--- src/rtl/wash_ctrl_pkg.sv ---
// rtl/wash_ctrl_pkg.sv - shared types and helpers for the washing-machine sequencer
// Purpose: state encoding, wash phase encoding and the rinse-index width helper.
// Ports: none (package).
package wash_ctrl_pkg;

  typedef enum logic [3:0] {
    ST_IDLE      = 4'd0,
    ST_FILL      = 4'd1,
    ST_DETERGENT = 4'd2,
    ST_WASH      = 4'd3,
    ST_DRAIN     = 4'd4,
    ST_SPIN      = 4'd5,
    ST_DONE      = 4'd6,
    ST_FAULT     = 4'd7
  } state_e;

  typedef enum logic {
    PH_SOAP  = 1'b0,
    PH_RINSE = 1'b1
  } phase_e;

  // Width needed to hold 0..rinse_cnt, never narrower than one bit.
  function automatic int ri_width(input int rinse_cnt);
    int w;
    w = $clog2(rinse_cnt + 1);
    return (w < 1) ? 1 : w;
  endfunction

endpackage

--- src/rtl/wash_phase_timer.sv ---
// rtl/wash_phase_timer.sv - loadable down-counter timing the WASH/rinse/SPIN phases
// Purpose: counts a phase down to zero; load wins over hold; saturates at zero.
// Ports:
//   i_clk, i_reset  clock, asynchronous active-low reset
//   i_load          load i_load_val this cycle
//   i_load_val      value loaded (phase length minus one)
//   i_hold          freeze the count (pause or untimed state)
//   o_zero          count is zero
module wash_phase_timer #(
  parameter int TMR_W = 16
) (
  input  logic             i_clk,
  input  logic             i_reset,
  input  logic             i_load,
  input  logic [TMR_W-1:0] i_load_val,
  input  logic             i_hold,
  output logic             o_zero
);

  logic [TMR_W-1:0] r_cnt;

  always_ff @(posedge i_clk or negedge i_reset) begin
    if (!i_reset) begin
      r_cnt <= '0;
    end else if (i_load) begin
      r_cnt <= i_load_val;
    end else if (!i_hold && r_cnt != '0) begin
      r_cnt <= r_cnt - TMR_W'(1);
    end
  end

  assign o_zero = (r_cnt == '0);

endmodule

--- src/rtl/wash_ctrl_multi_rinse.sv ---
// rtl/wash_ctrl_multi_rinse.sv - washing-machine sequencer with multiple rinse passes
// Purpose: fill, detergent, wash, RINSE_CNT fill/rinse/drain passes, spin, done;
//   pause in WASH/SPIN, fill/drain watchdogs and a door-open fault state.
// Ports:
//   i_clk, i_reset                         clock, asynchronous active-low reset
//   i_start, i_pause, i_door_close         front panel / door sensor
//   i_filled, i_detergent_added, i_drained level and dispenser sensors
//   o_door_lock, o_motor_on, o_fill_valve_on, o_drain_valve_on,
//   o_detergent_req                        actuator drives
//   o_done, o_fault                        status
//   o_state, o_rinse_idx                   debug: state encoding, rinses completed
module wash_ctrl_multi_rinse
  import wash_ctrl_pkg::*;
#(
  parameter  int RINSE_CNT   = 2,
  parameter  int TMR_W       = 16,
  parameter  int WASH_TICKS  = 1000,
  parameter  int RINSE_TICKS = 500,
  parameter  int SPIN_TICKS  = 800,
  parameter  int FILL_LIMIT  = 2000,
  parameter  int DRAIN_LIMIT = 2000,
  localparam int RI_W        = ri_width(RINSE_CNT)
) (
  input  logic            i_clk,
  input  logic            i_reset,
  input  logic            i_start,
  input  logic            i_pause,
  input  logic            i_door_close,
  input  logic            i_filled,
  input  logic            i_detergent_added,
  input  logic            i_drained,
  output logic            o_door_lock,
  output logic            o_motor_on,
  output logic            o_fill_valve_on,
  output logic            o_drain_valve_on,
  output logic            o_detergent_req,
  output logic            o_done,
  output logic            o_fault,
  output logic [3:0]      o_state,
  output logic [RI_W-1:0] o_rinse_idx
);

  localparam longint CNT_SPAN = longint'(1) << TMR_W;

  if (WASH_TICKS < 1 || longint'(WASH_TICKS) >= CNT_SPAN ||
      RINSE_TICKS < 1 || longint'(RINSE_TICKS) >= CNT_SPAN ||
      SPIN_TICKS < 1 || longint'(SPIN_TICKS) >= CNT_SPAN ||
      FILL_LIMIT < 1 || longint'(FILL_LIMIT) >= CNT_SPAN ||
      DRAIN_LIMIT < 1 || longint'(DRAIN_LIMIT) >= CNT_SPAN) begin : g_bad_param
    $error("wash_ctrl_multi_rinse: tick/limit parameter is 0 or does not fit TMR_W");
  end

  localparam logic [TMR_W-1:0] WASH_LD  = TMR_W'(WASH_TICKS - 1);
  localparam logic [TMR_W-1:0] RINSE_LD = TMR_W'(RINSE_TICKS - 1);
  localparam logic [TMR_W-1:0] SPIN_LD  = TMR_W'(SPIN_TICKS - 1);
  localparam logic [TMR_W-1:0] FILL_WD  = TMR_W'(FILL_LIMIT - 1);
  localparam logic [TMR_W-1:0] DRAIN_WD = TMR_W'(DRAIN_LIMIT - 1);
  localparam logic [RI_W-1:0]  RC       = RI_W'(RINSE_CNT);

  state_e           r_state, w_state_nxt;
  phase_e           r_phase, w_phase_nxt;
  logic [RI_W-1:0]  r_rinse_idx, w_idx_nxt, w_idx_inc;
  logic [TMR_W-1:0] r_wd;
  logic [TMR_W-1:0] w_tmr_val;
  logic             w_tmr_load, w_tmr_zero, w_run, w_door_flt;
  // Sensor/pause samples keep every output a pure function of registers.
  logic             r_pause, r_drained;

  // Timed states advance only when the registered pause is low.
  assign w_run = (r_state == ST_WASH || r_state == ST_SPIN) && !r_pause;

  wash_phase_timer #(.TMR_W(TMR_W)) u_timer (
    .i_clk      (i_clk),
    .i_reset    (i_reset),
    .i_load     (w_tmr_load),
    .i_load_val (w_tmr_val),
    .i_hold     (!w_run),
    .o_zero     (w_tmr_zero)
  );

  always_ff @(posedge i_clk or negedge i_reset) begin
    if (!i_reset) begin
      r_state     <= ST_IDLE;
      r_phase     <= PH_SOAP;
      r_rinse_idx <= '0;
      r_wd        <= '0;
      r_pause     <= 1'b0;
      r_drained   <= 1'b0;
    end else begin
      r_state     <= w_state_nxt;
      r_phase     <= w_phase_nxt;
      r_rinse_idx <= w_idx_nxt;
      r_pause     <= i_pause;
      r_drained   <= i_drained;
      // Watchdog restarts on every state change, so it counts from FILL/DRAIN entry.
      if (w_state_nxt != r_state) begin
        r_wd <= '0;
      end else if ((r_state == ST_FILL || r_state == ST_DRAIN) && r_wd != '1) begin
        r_wd <= r_wd + TMR_W'(1);
      end
    end
  end

  // A rinse-phase drain completes one rinse pass.
  assign w_idx_inc = r_rinse_idx + ((r_phase == PH_RINSE) ? RI_W'(1) : RI_W'(0));

  always_comb begin
    w_state_nxt = r_state;
    w_phase_nxt = r_phase;
    w_idx_nxt   = r_rinse_idx;
    w_tmr_load  = 1'b0;
    w_tmr_val   = '0;
    w_door_flt  = !i_door_close && (r_state inside {ST_FILL, ST_DETERGENT, ST_WASH,
                                                    ST_DRAIN, ST_SPIN});
    if (w_door_flt) begin
      w_state_nxt = ST_FAULT;
    end else begin
      case (r_state)
        ST_IDLE: if (i_start && i_door_close) begin
          w_state_nxt = ST_FILL;
          w_phase_nxt = PH_SOAP;
          w_idx_nxt   = '0;
        end
        ST_FILL: if (i_filled) begin
          if (r_phase == PH_SOAP) begin
            w_state_nxt = ST_DETERGENT;
          end else begin
            w_state_nxt = ST_WASH;
            w_tmr_load  = 1'b1;
            w_tmr_val   = RINSE_LD;
          end
        end else if (r_wd == FILL_WD) begin
          w_state_nxt = ST_FAULT;
        end
        ST_DETERGENT: if (i_detergent_added) begin
          w_state_nxt = ST_WASH;
          w_tmr_load  = 1'b1;
          w_tmr_val   = WASH_LD;
        end
        ST_WASH: if (w_run && w_tmr_zero) w_state_nxt = ST_DRAIN;
        ST_DRAIN: if (i_drained) begin
          w_idx_nxt = w_idx_inc;
          if (w_idx_inc < RC) begin
            w_state_nxt = ST_FILL;
            w_phase_nxt = PH_RINSE;
          end else begin
            w_state_nxt = ST_SPIN;
            w_tmr_load  = 1'b1;
            w_tmr_val   = SPIN_LD;
          end
        end else if (r_wd == DRAIN_WD) begin
          w_state_nxt = ST_FAULT;
        end
        ST_SPIN:  if (w_run && w_tmr_zero) w_state_nxt = ST_DONE;
        ST_DONE:  if (!i_start) w_state_nxt = ST_IDLE;
        ST_FAULT: if (i_drained && !i_start) w_state_nxt = ST_IDLE;
        default:  w_state_nxt = ST_IDLE;
      endcase
    end
  end

  always_comb begin
    o_door_lock      = 1'b0;
    o_motor_on       = 1'b0;
    o_fill_valve_on  = 1'b0;
    o_drain_valve_on = 1'b0;
    o_detergent_req  = 1'b0;
    o_done           = 1'b0;
    o_fault          = 1'b0;
    case (r_state)
      ST_FILL:      begin o_door_lock = 1'b1; o_fill_valve_on = 1'b1; end
      ST_DETERGENT: begin o_door_lock = 1'b1; o_detergent_req = 1'b1; end
      ST_WASH:      begin o_door_lock = 1'b1; o_motor_on = !r_pause; end
      ST_DRAIN:     begin o_door_lock = 1'b1; o_drain_valve_on = 1'b1; end
      ST_SPIN: begin
        o_door_lock      = 1'b1;
        o_motor_on       = !r_pause;
        o_drain_valve_on = !r_pause;
      end
      ST_DONE:      o_done = 1'b1;
      // Keep pumping and keep the door locked until the drum reports empty.
      ST_FAULT: begin
        o_fault          = 1'b1;
        o_drain_valve_on = !r_drained;
        o_door_lock      = !r_drained;
      end
      default: ;
    endcase
  end

  assign o_state     = r_state;
  assign o_rinse_idx = r_rinse_idx;

endmodule
--- config.mk ---
export PLATFORM = ihp-sg13g2
export DESIGN_NAME = wash_ctrl_multi_rinse
export DESIGN_NICKNAME = d
export VERILOG_FILES = /design/src/rtl/wash_ctrl_pkg.sv /design/src/rtl/wash_phase_timer.sv /design/src/rtl/wash_ctrl_multi_rinse.sv
export SDC_FILE = /design/constraint.sdc
export NUM_CORES = 1
export LEC_CHECK = 0
export BUFFER_PORTS_ARGS = -buffer_cell sg13g2_buf_2
export CAP_MARGIN = 20
export CORE_ASPECT_RATIO = 1.1
export CORE_UTILIZATION = 29
export CTS_BUF_LIST = sg13g2_buf_16
export CTS_CLUSTER_DIAMETER = 30
export DETAILED_ROUTE_END_ITERATION = 10
export PLACE_DENSITY_LB_ADDON = 0.05
export SLEW_MARGIN = 25
export SYNTH_ARGS = -nofsm -noshare
export SYNTH_HDL_FRONTEND = slang
export SYNTH_SLANG_ARGS = --single-unit
--- constraint.sdc ---
create_clock -name i_clk -period 4.6 [get_ports i_clk]
set_clock_uncertainty 0.2 [all_clocks]
set_input_delay 0.92 -clock i_clk [delete_from_list [all_inputs] [get_ports i_clk]]
set_output_delay 0.92 -clock i_clk [all_outputs]
set_load 0.05 [all_outputs]
; ---- After elaboration in Yosys (flattened, before gate mapping)
; Index checks and enable logic that the tools add are counted.
[totals]
mem_bits_ro = 0
mem_bits_rw = 0
inputBits = 8
n_memories = 0
word_cells = 95
latchBits = 0
reg_bits = 41
output_inout_bits = 13
[classes]
div_mod_pow = 0
n_mul = 0
n_reduce_logical = 24
muxes = 46
n_eq_ne = 13
bitwise = 1
n_addsub = 3
n_lt_le_gt_ge = 1
shifts = 0
[op_table]
columns = cell, n
row1 = 2-to-1 mux 16 bit, 4
row2 = 2-to-1 mux 10 bit, 4
row3 = 2-to-1 mux 4 bit, 10
row4 = one-hot mux 4 bit (8 select lines), 1
row5 = one-hot mux 10 bit (3 select lines), 1
row6 = 2-to-1 mux 9 bit, 2
row7 = adder 16 x 1 -> 16 bit (second input constant), 1
row8 = equality test 16 x 11 -> 1 bit (second input constant), 1
row9 = equality test 4 x 3 -> 1 bit (second input constant), 4
row10 = zero test 16 bit, 1
row11 = 2-to-1 mux 1 bit, 16
row12 = inequality test 16 bit (second input constant), 1
row13 = nonzero test 16 bit, 1
row14 = subtractor 16 x 1 -> 16 bit (second input constant), 1
row15 = equality test 4 x 2 -> 1 bit (second input constant), 2
row16 = logical AND 1 bit, 7
row17 = one-hot mux 1 bit (3 select lines), 2
row18 = nonzero test 2 bit, 3
row19 = AND reduction 5 bit, 1
row20 = nonzero test 5 bit, 1
row21 = OR reduction 5 bit, 1
row22 = equality test 4 x 1 -> 1 bit (second input constant), 1
row23 = zero test 1 bit, 4
row24 = zero test 4 bit, 1
row25 = 13 further kinds, 17

; ---- Longest topological paths before layout
; Gate-level depths: netlist of the first run.
[depth]
depth_word = 9
mapped_depth = 10
ltp_nobuf = 6

; ---- Hierarchy
; Synthesis of the first run repeated with hierarchy kept, for this count alone.
[unflattened]
cells_unflattened = 327
area_unflattened_um2 = 4942.1
[by_module_without_submodules]
columns = mod, cells_each, seq_area_each_um2, n_inst, area_each_um2
row1 = wash_ctrl_multi_rinse, 218, 1175.7, 1, 3173.3
row2 = wash_phase_timer, 109, 783.8, 1, 1768.8

; ---- Worst setup path after synthesis of the first run
; OpenSTA, ideal clock, no wires.
[synth_timing]
kind = reg2out
from = reg r_state[1], in the netlist o_state[1]
to = out o_drain_valve_on
t_arrival_ps = 1134
setup_slack_ps = 2346
required_ps = 3480
n_path_buf = 2
stages_incl_launch_ff = 5
cell_sequence = dfrbpq_1 -> buf_8 -> buf_1 -> nand3b_1 -> a21oi_1
[synth_via]
elab_chain_len = 2
word_cells_on_any_way = 4
classes_between = eq/ne: 3 / mux: 1
[synth_rtl]
columns = element, line_no
row1 = from (decl), wash_ctrl_multi_rinse.sv:60  ; state_e r_state, w_state_nxt;
row2 = from (signal assigned), wash_ctrl_multi_rinse.sv:90  ; r_state <= w_state_nxt;
row3 = equality test 4 x 3 -> 1 bit, wash_ctrl_multi_rinse.sv:170  ; case (r_state)
row4 = one-hot mux 1 bit (3 select lines) *, wash_ctrl_multi_rinse.sv:170
row5 = to (decl), wash_ctrl_multi_rinse.sv:35  ; output logic o_drain_valve_on,
; Mark *: on every way between the ends. The rest lies on a longest branch, timed or not.

; ---- Worst setup path after layout of the first run
[layout_timing]
from = in i_drained
to = reg r_wd[15]
[layout_via]
elab_chain_len = 6
word_cells_on_any_way = 8
classes_between = eq/ne: 1 / mux: 5 / reduce/logical: 2
[layout_rtl]
columns = element, line_no
row1 = from (decl), wash_ctrl_multi_rinse.sv:31  ; input logic i_drained,
row2 = logical AND 1 bit, wash_ctrl_multi_rinse.sv:156  ; ST_FAULT: if (i_drained && !i_start) w_state_nxt = ST_IDLE;
row3 = 2-to-1 mux 4 bit, wash_ctrl_multi_rinse.sv:156
row4 = one-hot mux 4 bit (8 select lines) *, wash_ctrl_multi_rinse.sv:118  ; case (r_state)
row5 = 2-to-1 mux 4 bit *, wash_ctrl_multi_rinse.sv:115  ; if (w_door_flt) begin
row6 = inequality test 4 bit *, wash_ctrl_multi_rinse.sv:96  ; if (w_state_nxt != r_state) begin
row7 = 2-to-1 mux 16 bit / nonzero test 2 bit (equally long branches), --
row8 = to (signal assigned), wash_ctrl_multi_rinse.sv:99  ; r_wd <= r_wd + TMR_W'(1);
row9 = to (decl), wash_ctrl_multi_rinse.sv:63  ; logic [TMR_W-1:0] r_wd;
; Marked as above.
; A chain may end at the register's enable or synchronous reset.

==> results of run 1 <==
[placed cells by master (no fill, tap or decap), drive strengths merged, types with 5 or more instances in the layout]
| cell | n |
|---|---|
| nand4 | 7 |
| nor3 | 11 |
| and3 | 20 |
| buf | 49 |
| nand3b | 9 |
| nand2b | 11 |
| nand3 | 23 |
| dfrbpq | 40 |
| xor2 | 9 |
| a21oi | 9 |
| o21ai | 15 |
| nor2b | 12 |
| nor2 | 25 |
| a21o | 7 |
| xnor2 | 13 |
| nor4 | 6 |
| nand2 | 18 |
| or2 | 5 |
| inv | 11 |
[critical path: stages]
cell and delay, ns:
buf_2 0.06, buf_1 0.16, nand2b_1 0.09, mux2_1 0.15
a21o_1 0.14, or4_1 0.20, a22oi_1 0.19, buf_1 0.22
and3_1 0.15
[state kept, by name (all words and copies together), names as in the netlist]
signal,count
o_rinse_idx,2
o_state,3
r_drained,1
r_pause,1
r_phase,1
r_wd,16
u_timer.r_cnt,16
[stage by stage]
stage          area (µm²)  util (%)  setup slack (ns)
6_report             5130      33.5              2.15
5_1_grt              5130      33.5              2.02
4_1_cts              5130      33.5              2.16
3_5_place_dp         4720      30.9              1.98
3_3_place_gp         4720      30.9              2.02
2_1_floorplan        4560         -              2.35
[cell families (layout without fill, tap and decap cells)]
family | Yosys count | in the layout
AND/OR/NAND/NOR | 158 | 158
flip-flops | 40 | 40
AO/OA/AOI/OAI | 39 | 39
buffers and inverters | 23 | 60
XOR/XNOR | 22 | 22
multiplexers | 4 | 4
other | 1 | 1
[power groups by stage]
| stage | combinational, mW | sequential (mW) | clock, mW |
|---|---|---|---|
| 2_1_floorplan | 0.389 | 0.647 | 0 |
| 3_3_place_gp | 0.521 | 0.631 | 0 |
| 3_5_place_dp | 0.512 | 0.631 | 0 |
| 4_1_cts | 0.515 | 0.628 | 0.411 |
| 5_1_grt | 0.565 | 0.635 | 0.424 |
| 6_report | 0.505 | 0.627 | 0.402 |
[worst max path at each step]
| stage | from | end | cells after the start | slack (ns) |
|---|---|---|---|---|
| 5_1_grt | i_door_close | r_wd[13] | 10 | 2.02 |
| 2_1_floorplan | o_state[1] | o_drain_valve_on | 4 | 2.35 |
| 3_5_place_dp | i_drained | r_wd[15] | 9 | 1.98 |
| 6_report | i_drained | r_wd[15] | 9 | 2.15 |
| 4_1_cts | i_drained | r_wd[15] | 9 | 2.16 |
| 3_3_place_gp | i_drained | r_wd[6] | 9 | 2.02 |
[synthesized netlist by cell type, types with 4 or more instances]
master	instances
a21oi_1	8
nand2_1	18
nand2b_1	11
a22oi_1	4
or4_1	4
a221oi_1	4
mux2_1	4
and3_1	20
nand3_1	23
a21o_1	7
nand4_1	7
dfrbpq_1	40
buf_2	4
o21ai_1	15
nor2b_1	12
xor2_1	9
inv_1	11
nor3_1	10
or2_1	5
nor2_1	25
xnor2_1	13
nand3b_1	9
[final cells by class]
class	count	area share, %
Tie cell	1	0.141
Inverter	11	1.17
Multi-Input combinational cell	223	46.2
Clock buffer	9	7.96
Timing Repair Buffer	40	6.33
Sequential cell	40	38.2
[metal layers]
| metal | up-vias | share of wire [%] |
|---|---|---|
| Metal5 | - | 0 |
| Metal4 | 0 | 1.6 |
| Metal3 | 20 | 42 |
| Metal2 | 951 | 56 |
| Metal1 | 1111 | - |
==> flow_metrics.env, run 1 <==
export IMPL_holdWs_ns=0.0741
export IMPL_wl_per_cell_um=27.5
export IMPL_status="complete, no violations"
export IMPL_synth_top_area_share_pct=43.0
export IMPL_critPathKind="in2reg"
export IMPL_grtUsagemetal3_pct=7.68
export IMPL_ys_ff_latch=40
export IMPL_combinationalPowerShare_pct=32.9
export IMPL_r2r_slack_ns=2.45
export IMPL_finalHoldViolations=0
export IMPL_clock_latency_ns=0.17
export IMPL_cts_root_buf="buf_16"
export IMPL_yosysSeqAreaShare_pct=43.0
export IMPL_ys_dominant_reg_cell="dfrbpq_1"
export IMPL_syn_nets=295
export IMPL_clk_path_buf_depth=2
export IMPL_crit_required_ns=4.45
export IMPL_post_place_cells=315
export IMPL_synth_area_per_cell_um2=15.9
export IMPL_cp_start_kind="input port"
export IMPL_p_int_mw=1.04
export IMPL_p_per_area_nw_per_um2=299
export IMPL_portBuffers=19
export IMPL_slew_viol_final=0
export IMPL_gr_usage_all_layers_pct=4.95
export IMPL_p_sw_share_pct=32.5
export IMPL_ant_nets=0
export IMPL_die_y_um=167
export IMPL_synth_comb_area_leader="simple AND/OR/NAND/NOR gates"
export IMPL_timing_rr_start="o_state[1]"
export IMPL_hold_depth=2
export IMPL_ys_top_cells_by_area="dfrbpq_1 43%, and3_1 5.6%, nand3_1 4.6%"
export IMPL_dpl_hpwl_um=6790
export IMPL_cts_setup_buffers=0
export IMPL_wl_metal3_um=3780
export IMPL_drv_cap=0
export IMPL_vias=2082
export IMPL_seq_area_um2=1960
export IMPL_cts_htree_levels=3
export IMPL_n_tap_cell=0
export IMPL_synth_compound_area_share_pct=9.07
export IMPL_arrival_ns=2.30
export IMPL_drive_above_1_share_pct=10.2
export IMPL_rsz0062_at_grt="false"
export IMPL_routed_wl_um=8900
export IMPL_start_util_pct=29.8
export IMPL_seqPwrFrac_pct=40.9
export IMPL_stdcell_count=324
export IMPL_routed_via_density=6.43
export IMPL_chipWidth_um=155
export IMPL_metal4_usage_pct=0
export IMPL_period_needed_ns=2.45
export IMPL_drt_iter0_drc=88
export IMPL_core_area_um2=15300
export IMPL_cts_tree="done"
export IMPL_use_metal2_pct=12.6
export IMPL_top_usage_layer="Metal2"
export IMPL_multi_input_area_um2=2370
export IMPL_reg2reg_to="r_wd[15]"
export IMPL_synthDistinctLibCells=33
export IMPL_hold_path_class="reg2reg"
export IMPL_synth_xor_area_share_pct=7.00
export IMPL_ctsHoldBuffers=0
export IMPL_drt_pass1_iter_count=4
export IMPL_cts_made_buffers=9
export IMPL_peakVddDrop_v=0.00319
export IMPL_p_leak_nw=652
export IMPL_synthCells=287
export IMPL_p_clk_share_pct=26.2
export IMPL_ioPinCount=21
export IMPL_routabilityCongestion=0.443
export IMPL_die_area_um2=25700
export IMPL_yosysWarnings=1
export IMPL_areaGrowthSynthToFinish_pct=12.5
export IMPL_grt_antenna_before_repair=0
export IMPL_tightestPinTransition_ns=0.416
export IMPL_p_switching_mw=0.498
export IMPL_grt_ovfl_total=0
export IMPL_tns_ns=0
export IMPL_fillers=1046
export IMPL_grt_pass1_wl_um=14300
export IMPL_drv_fanout=0
export IMPL_metal2_length_um=4980
export IMPL_fmax_mhz=409
export IMPL_maxSlewHeadroom_pct=83.4
export IMPL_synth_area_um2=4560
export IMPL_cp_max_fo=8
export IMPL_synth_top_cell_by_area="dfrbpq_1"
export IMPL_clkSinkCount=40
export IMPL_diodes=0
export IMPL_wl_metal4_um=143
export IMPL_total_power_mw=1.53
export IMPL_setup_viol=0
export IMPL_holdPathEnd="u_timer.r_cnt[15]"
export IMPL_cp_end_kind="flop"
export IMPL_nets=334
export IMPL_drc=0
export IMPL_synth_simple_area_share_pct=34.3
export IMPL_finalCritPeriodShare_pct=53.2
export IMPL_grt_max_degree=9
export IMPL_min_from="u_timer.r_cnt[15]"
export IMPL_clkSlewWorstSetupHoldPaths_ns=0.02
export IMPL_cts_resized=0
export IMPL_grt_pass1_vias=2246
export IMPL_rows=34
export IMPL_worstRegToRegCells=11
export IMPL_synth_area_mux_share_pct=1.59
Note: power is estimated with default switching activity, not from simulation.
==> run 2, diff against run 1 <==
Clock period 4.6 ns to 2.4 ns, I/O delays scaled along.
==> run 2 against run 1 <==
Non-clock buffer count is 5 higher. Highest routed layer is now Metal5. Largest power group unchanged. Die area is the same. Sequential power is 93% higher. Critical path type is now reg2out.
==> flow_metrics.env, run 2 (synthesized netlist as in run 1, its figures left out) <==
export IMPL_post_place_cells=320
export IMPL_n_tap_cell=0
export IMPL_peakVddDrop_v=0.00708
export IMPL_cts_setup_buffers=0
export IMPL_rows=34
export IMPL_cp_start_kind="flop"
export IMPL_grt_max_degree=9
export IMPL_chipWidth_um=155
export IMPL_areaGrowthSynthToFinish_pct=13.6
export IMPL_drive_above_1_share_pct=10.3
export IMPL_grt_antenna_before_repair=0
export IMPL_core_area_um2=15300
export IMPL_clk_path_buf_depth=2
export IMPL_utilization_pct=33.9
export IMPL_wl_per_cell_um=26.5
export IMPL_ctsHoldBuffers=0
export IMPL_routed_wl_um=8730
export IMPL_die_area_um2=25700
export IMPL_arrival_ns=1.30
export IMPL_grt_pass1_wl_um=14400
export IMPL_setup_viol=0
export IMPL_cp_max_fo=7
export IMPL_timing_rr_start="o_state[1]"
export IMPL_crit_required_ns=1.72
export IMPL_layout_common_cells="40 x dfrbpq_1, 25 x nor2_1, 25 x buf_1"
export IMPL_slew_viol_final=0
export IMPL_clkSlewWorstSetupHoldPaths_ns=0.02
export IMPL_p_leak_nw=656
export IMPL_p_per_area_nw_per_um2=573
export IMPL_dpl_hpwl_um=6800
export IMPL_vias=2094
export IMPL_crit_start="o_state[1]"
export IMPL_drc=0
export IMPL_path_cells="buf_1 > buf_1 > xor2_1 > nand2_1 > inv_1 > buf_2"
export IMPL_clock_latency_ns=0.16
export IMPL_cp_end_kind="primary output"
export IMPL_drt_iter0_drc=119
export IMPL_endpoint="o_motor_on"
export IMPL_tns_ns=0
export IMPL_die_y_um=167
export IMPL_routed_via_density=6.36
export IMPL_drv_cap=0
export IMPL_ioPinCount=21
export IMPL_finalHoldViolations=0
export IMPL_drt_pass1_iter_count=5
export IMPL_nets=339
export IMPL_path_common_cell="buf_1"
export IMPL_tightestPinTransition_ns=0.388
export IMPL_cts_root_buf="buf_16"
export IMPL_holdWs_ns=0.0716
export IMPL_final_common_cell="dfrbpq_1"
export IMPL_hold_path_class="reg2reg"
export IMPL_fillers=1012
export IMPL_grt_ovfl_total=0
export IMPL_cp_depth=6
export IMPL_routabilityCongestion=0.443
export IMPL_cp_slowest_stage_delay_ns=0.23
export IMPL_period_needed_ns=1.98
export IMPL_critPathKind="reg2out"
export IMPL_drv_fanout=0
export IMPL_fmax_mhz=506
export IMPL_cts_htree_levels=3
export IMPL_stdcell_count=329
export IMPL_worstRegToRegCells=8
export IMPL_timing_final_ws_setup_ns=0.425
export IMPL_portBuffers=19
export IMPL_start_util_pct=29.8
export IMPL_grt_pass1_vias=2279
export IMPL_cts_tree="done"
export IMPL_gr_usage_all_layers_pct=4.88
export IMPL_finalCritPeriodShare_pct=82.3
export IMPL_status="complete, no violations"
export IMPL_cts_resized=0
export IMPL_clkSinkCount=40
export IMPL_cp_buffers_inverters=4
export IMPL_reg2reg_to="u_timer.r_cnt[15]"
export IMPL_pre_cts_slack_ns=0.284
export IMPL_r2r_slack_ns=0.46
export IMPL_ant_nets=0
export IMPL_maxSlewHeadroom_pct=84.5
export IMPL_crit_family="buffers and inverters"
export IMPL_cts_made_buffers=9
export IMPL_rsz0062_at_grt="false"
export IMPL_diodes=0
export IMPL_critPathSlowestCell="dfrbpq_1"
==> run 2: worst min path at each step <==
stage / startpoint / cells past startpoint / slack [ns] / to
after floorplan: u_timer.r_cnt[15] / 2 / 0.05 / u_timer.r_cnt[15]
after global placement: u_timer.r_cnt[15] / 2 / 0.07 / u_timer.r_cnt[15]
after detailed placement: u_timer.r_cnt[15] / 2 / 0.07 / u_timer.r_cnt[15]
after CTS: u_timer.r_cnt[15] / 2 / 0.08 / u_timer.r_cnt[15]
after global routing: u_timer.r_cnt[15] / 2 / 0.1 / u_timer.r_cnt[15]
final: u_timer.r_cnt[15] / 2 / 0.07 / u_timer.r_cnt[15]
==> run 2: area by class of cell <==
cell class	instances	area, µm²	area share, %
multi-input cells	223	2370	45.7
flip-flops and latches	40	1960	37.8
clock buffers	9	408	7.88
repair buffers	45	377	7.28
inverters	11	59.9	1.16
tie cells	1	7.26	0.140
==> run 2: worst min-delay path, stage by stage (launching register included) <==
cell      delay, ns
dfrbpq_1       0.17
inv_1          0.03
nor3_1         0.03
==> run 2: through the flow <==
step | cell area [µm²] | total power, mW
2_1_floorplan | 4560 | 1.98
6_report | 5180 | 2.97
5_1_grt | 5180 | 3.15
3_5_place_dp | 4770 | 2.23
3_3_place_gp | 4770 | 2.23
4_1_cts | 5180 | 3.01
==> run 2: power breakdown <==
group	switching, mW	total, mW	internal, mW
logic	0.620	0.992	0.372
clock network	0.221	0.765	0.544
registers	0.105	1.21	1.11
==> run 2: metal layers <==
layer,wire (µm),GRT usage (%),vias up
Metal5,10,0,-
Metal4,87,0.0174,4
Metal3,3790,7.56,20
Metal2,4850,12.5,934
Metal1,-,-,1136
==> run 3, diff against run 2 <==
Clock period 2.4 ns to 1.93 ns, I/O delays scaled along.
==> run 3 against run 2 <==
First-iteration DRC count is 32% lower. Sequential power is 25% higher. Non-clock buffer count is 7 higher. Critical endpoint is now r_wd[3]. Wire length is 0.40% higher.
==> flow_metrics.env, run 3 (synthesized netlist as in run 1, its figures left out) <==
export IMPL_clkSinkCount=40
export IMPL_status="complete, no violations"
export IMPL_p_int_mw=2.51
export IMPL_die_y_um=167
export IMPL_slew_viol_final=0
export IMPL_holdPathEnd="u_timer.r_cnt[15]"
export IMPL_maxSlewHeadroom_pct=87.7
export IMPL_chipWidth_um=155
export IMPL_finalCritPeriodShare_pct=92.1
export IMPL_p_sw_share_pct=32.2
export IMPL_timing_rr_start="o_state[2]"
export IMPL_final_common_cell="dfrbpq_1"
export IMPL_r2r_slack_ns=0.15
export IMPL_clk_path_buf_depth=2
export IMPL_routed_via_density=6.23
export IMPL_die_area_um2=25700
export IMPL_critPathKind="reg2reg"
export IMPL_dpl_hpwl_um=6780
export IMPL_vias=2092
export IMPL_ctsHoldBuffers=0
export IMPL_cts_root_buf="buf_16"
export IMPL_ant_nets=0
export IMPL_worstRegToRegCells=6
export IMPL_critPathSlowestCell="a221oi_1"
export IMPL_path_cells="buf_1 > nand2b_1 > a221oi_1 > nor2b_1 > xor2_1 > and3_1"
export IMPL_portBuffers=19
export IMPL_rsz0062_at_grt="false"
export IMPL_cts_made_buffers=9
export IMPL_drv_fanout=0
export IMPL_arrival_ns=1.62
export IMPL_fillers=1023
export IMPL_fmax_mhz=562
export IMPL_grt_pass1_vias=2264
export IMPL_nets=346
export IMPL_ioPinCount=21
export IMPL_n_tap_cell=0
export IMPL_peakVddDrop_v=0.00708
export IMPL_finalHoldViolations=0
export IMPL_seqPwrFrac_pct=40.7
export IMPL_areaGrowthSynthToFinish_pct=14.9
export IMPL_grt_max_degree=9
export IMPL_hold_depth=2
export IMPL_cp_start_kind="flop"
export IMPL_rows=34
export IMPL_core_area_um2=15300
export IMPL_reg2reg_to="r_wd[3]"
export IMPL_routed_wl_um=8770
export IMPL_combinationalPowerShare_pct=33.7
export IMPL_period_needed_ns=1.78
export IMPL_wl_per_cell_um=26.1
export IMPL_grt_pass1_wl_um=14300
export IMPL_clock_latency_ns=0.16
export IMPL_cp_max_fo=7
export IMPL_cp_slowest_stage_delay_ns=0.35
export IMPL_gr_usage_all_layers_pct=4.88
export IMPL_routabilityCongestion=0.443
export IMPL_clkSlewWorstSetupHoldPaths_ns=0.02
export IMPL_min_from="u_timer.r_cnt[15]"
export IMPL_p_per_area_nw_per_um2=707
export IMPL_cts_tree="done"
export IMPL_grt_ovfl_total=0
export IMPL_tns_ns=0
export IMPL_setup_viol=0
export IMPL_diodes=0
export IMPL_crit_required_ns=1.78
export IMPL_hold_path_class="reg2reg"
export IMPL_drc=0
export IMPL_cts_htree_levels=3
export IMPL_drt_pass1_iter_count=4
export IMPL_cp_end_kind="flop"
export IMPL_drt_iter0_drc=81
export IMPL_grt_antenna_before_repair=0
export IMPL_cp_buffers_inverters=1
export IMPL_total_power_mw=3.71
export IMPL_start_util_pct=29.8
export IMPL_crit_family="simple AND/OR/NAND/NOR gates"
export IMPL_p_switching_mw=1.19
export IMPL_drv_cap=0
export IMPL_p_clk_share_pct=25.6
export IMPL_drive_above_1_share_pct=11.6
export IMPL_layout_common_cells="40 x dfrbpq_1, 27 x buf_1, 25 x nor2_1"
export IMPL_tightestPinTransition_ns=0.310
export IMPL_p_leak_nw=651
-- run 3: cell count changes in the layout (fill, tap and decap cells not counted) --
cell | previous run | this run
buf_2 | 19 | 24
buf_1 | 25 | 27
-- run 3: layout make-up --
class | count | area (µm²) | share of cell area (%)
multi-input cells | 223 | 2370 | 45.2
flip-flops and latches | 40 | 1960 | 37.4
repair buffers | 52 | 437 | 8.34
clock buffers | 9 | 408 | 7.79
inverters | 11 | 59.9 | 1.14
tie cells | 1 | 7.26 | 0.138
-- run 3: what timing repair did --
item / 4_1_cts / 5_1_grt
gates resized for setup: 0 / 2
hold endpoints to repair: 0 / 0
setup buffers: 0 / 1
setup endpoints to repair: 0 / 18
-- run 3: through the flow --
stage	utilization [%]	hold WS, ns	area, µm²	worst slack, ns	cells
floorplan	-	0.0523	4560	0.0484	287
global placement	31.5	0.0694	4820	0.0616	326
detailed placement	31.5	0.0643	4820	0.0422	326
CTS	34.2	0.0719	5230	0.134	335
global route	34.3	0.0927	5240	0.0000602	336
finish	34.3	0.0736	5240	0.152	336
-- run 3: power by group through the flow --
| stage | registers [mW] | clock network [mW] | logic (mW) |
|---|---|---|---|
| 5_1_grt | 1.53 | 1.00 | 1.40 |
| 3_5_place_dp | 1.52 | 0 | 1.25 |
| 4_1_cts | 1.51 | 0.967 | 1.26 |
| 2_1_floorplan | 1.54 | 0 | 0.926 |
| 3_3_place_gp | 1.52 | 0 | 1.26 |
| 6_report | 1.51 | 0.947 | 1.25 |
-- run 3: worst reg2reg max path: cells and delay by family (launching register included) --
family / cells / stage delay, ns
AO/OA/AOI/OAI: 1 / 0.35
AND/OR/NAND/NOR: 3 / 0.54
flip-flops: 1 / 0.25
buffers and inverters: 1 / 0.19
XOR/XNOR: 1 / 0.13
-- run 3: worst max path at each step --
stage | from | slack (ns) | endpoint | cells past startpoint
finish | o_state[2] | 0.15 | r_wd[3] | 6
global route | o_state[2] | 0.00006 | r_wd[1] | 8
CTS | o_state[2] | 0.13 | r_wd[3] | 6
detailed placement | i_start | 0.04 | r_wd[9] | 8
global placement | i_start | 0.06 | r_wd[9] | 8
floorplan | o_state[0] | 0.05 | u_timer.r_cnt[0] | 7
-- run 3: routing by layer --
layer	vias up	part of all wire (%)	global-route usage, %	routed length (µm)
Metal1	1143	-	-	-
Metal2	943	57	12.6	5020
Metal3	6	42	7.49	3680
Metal4	0	0.81	0	71
Metal5	-	0	0	0
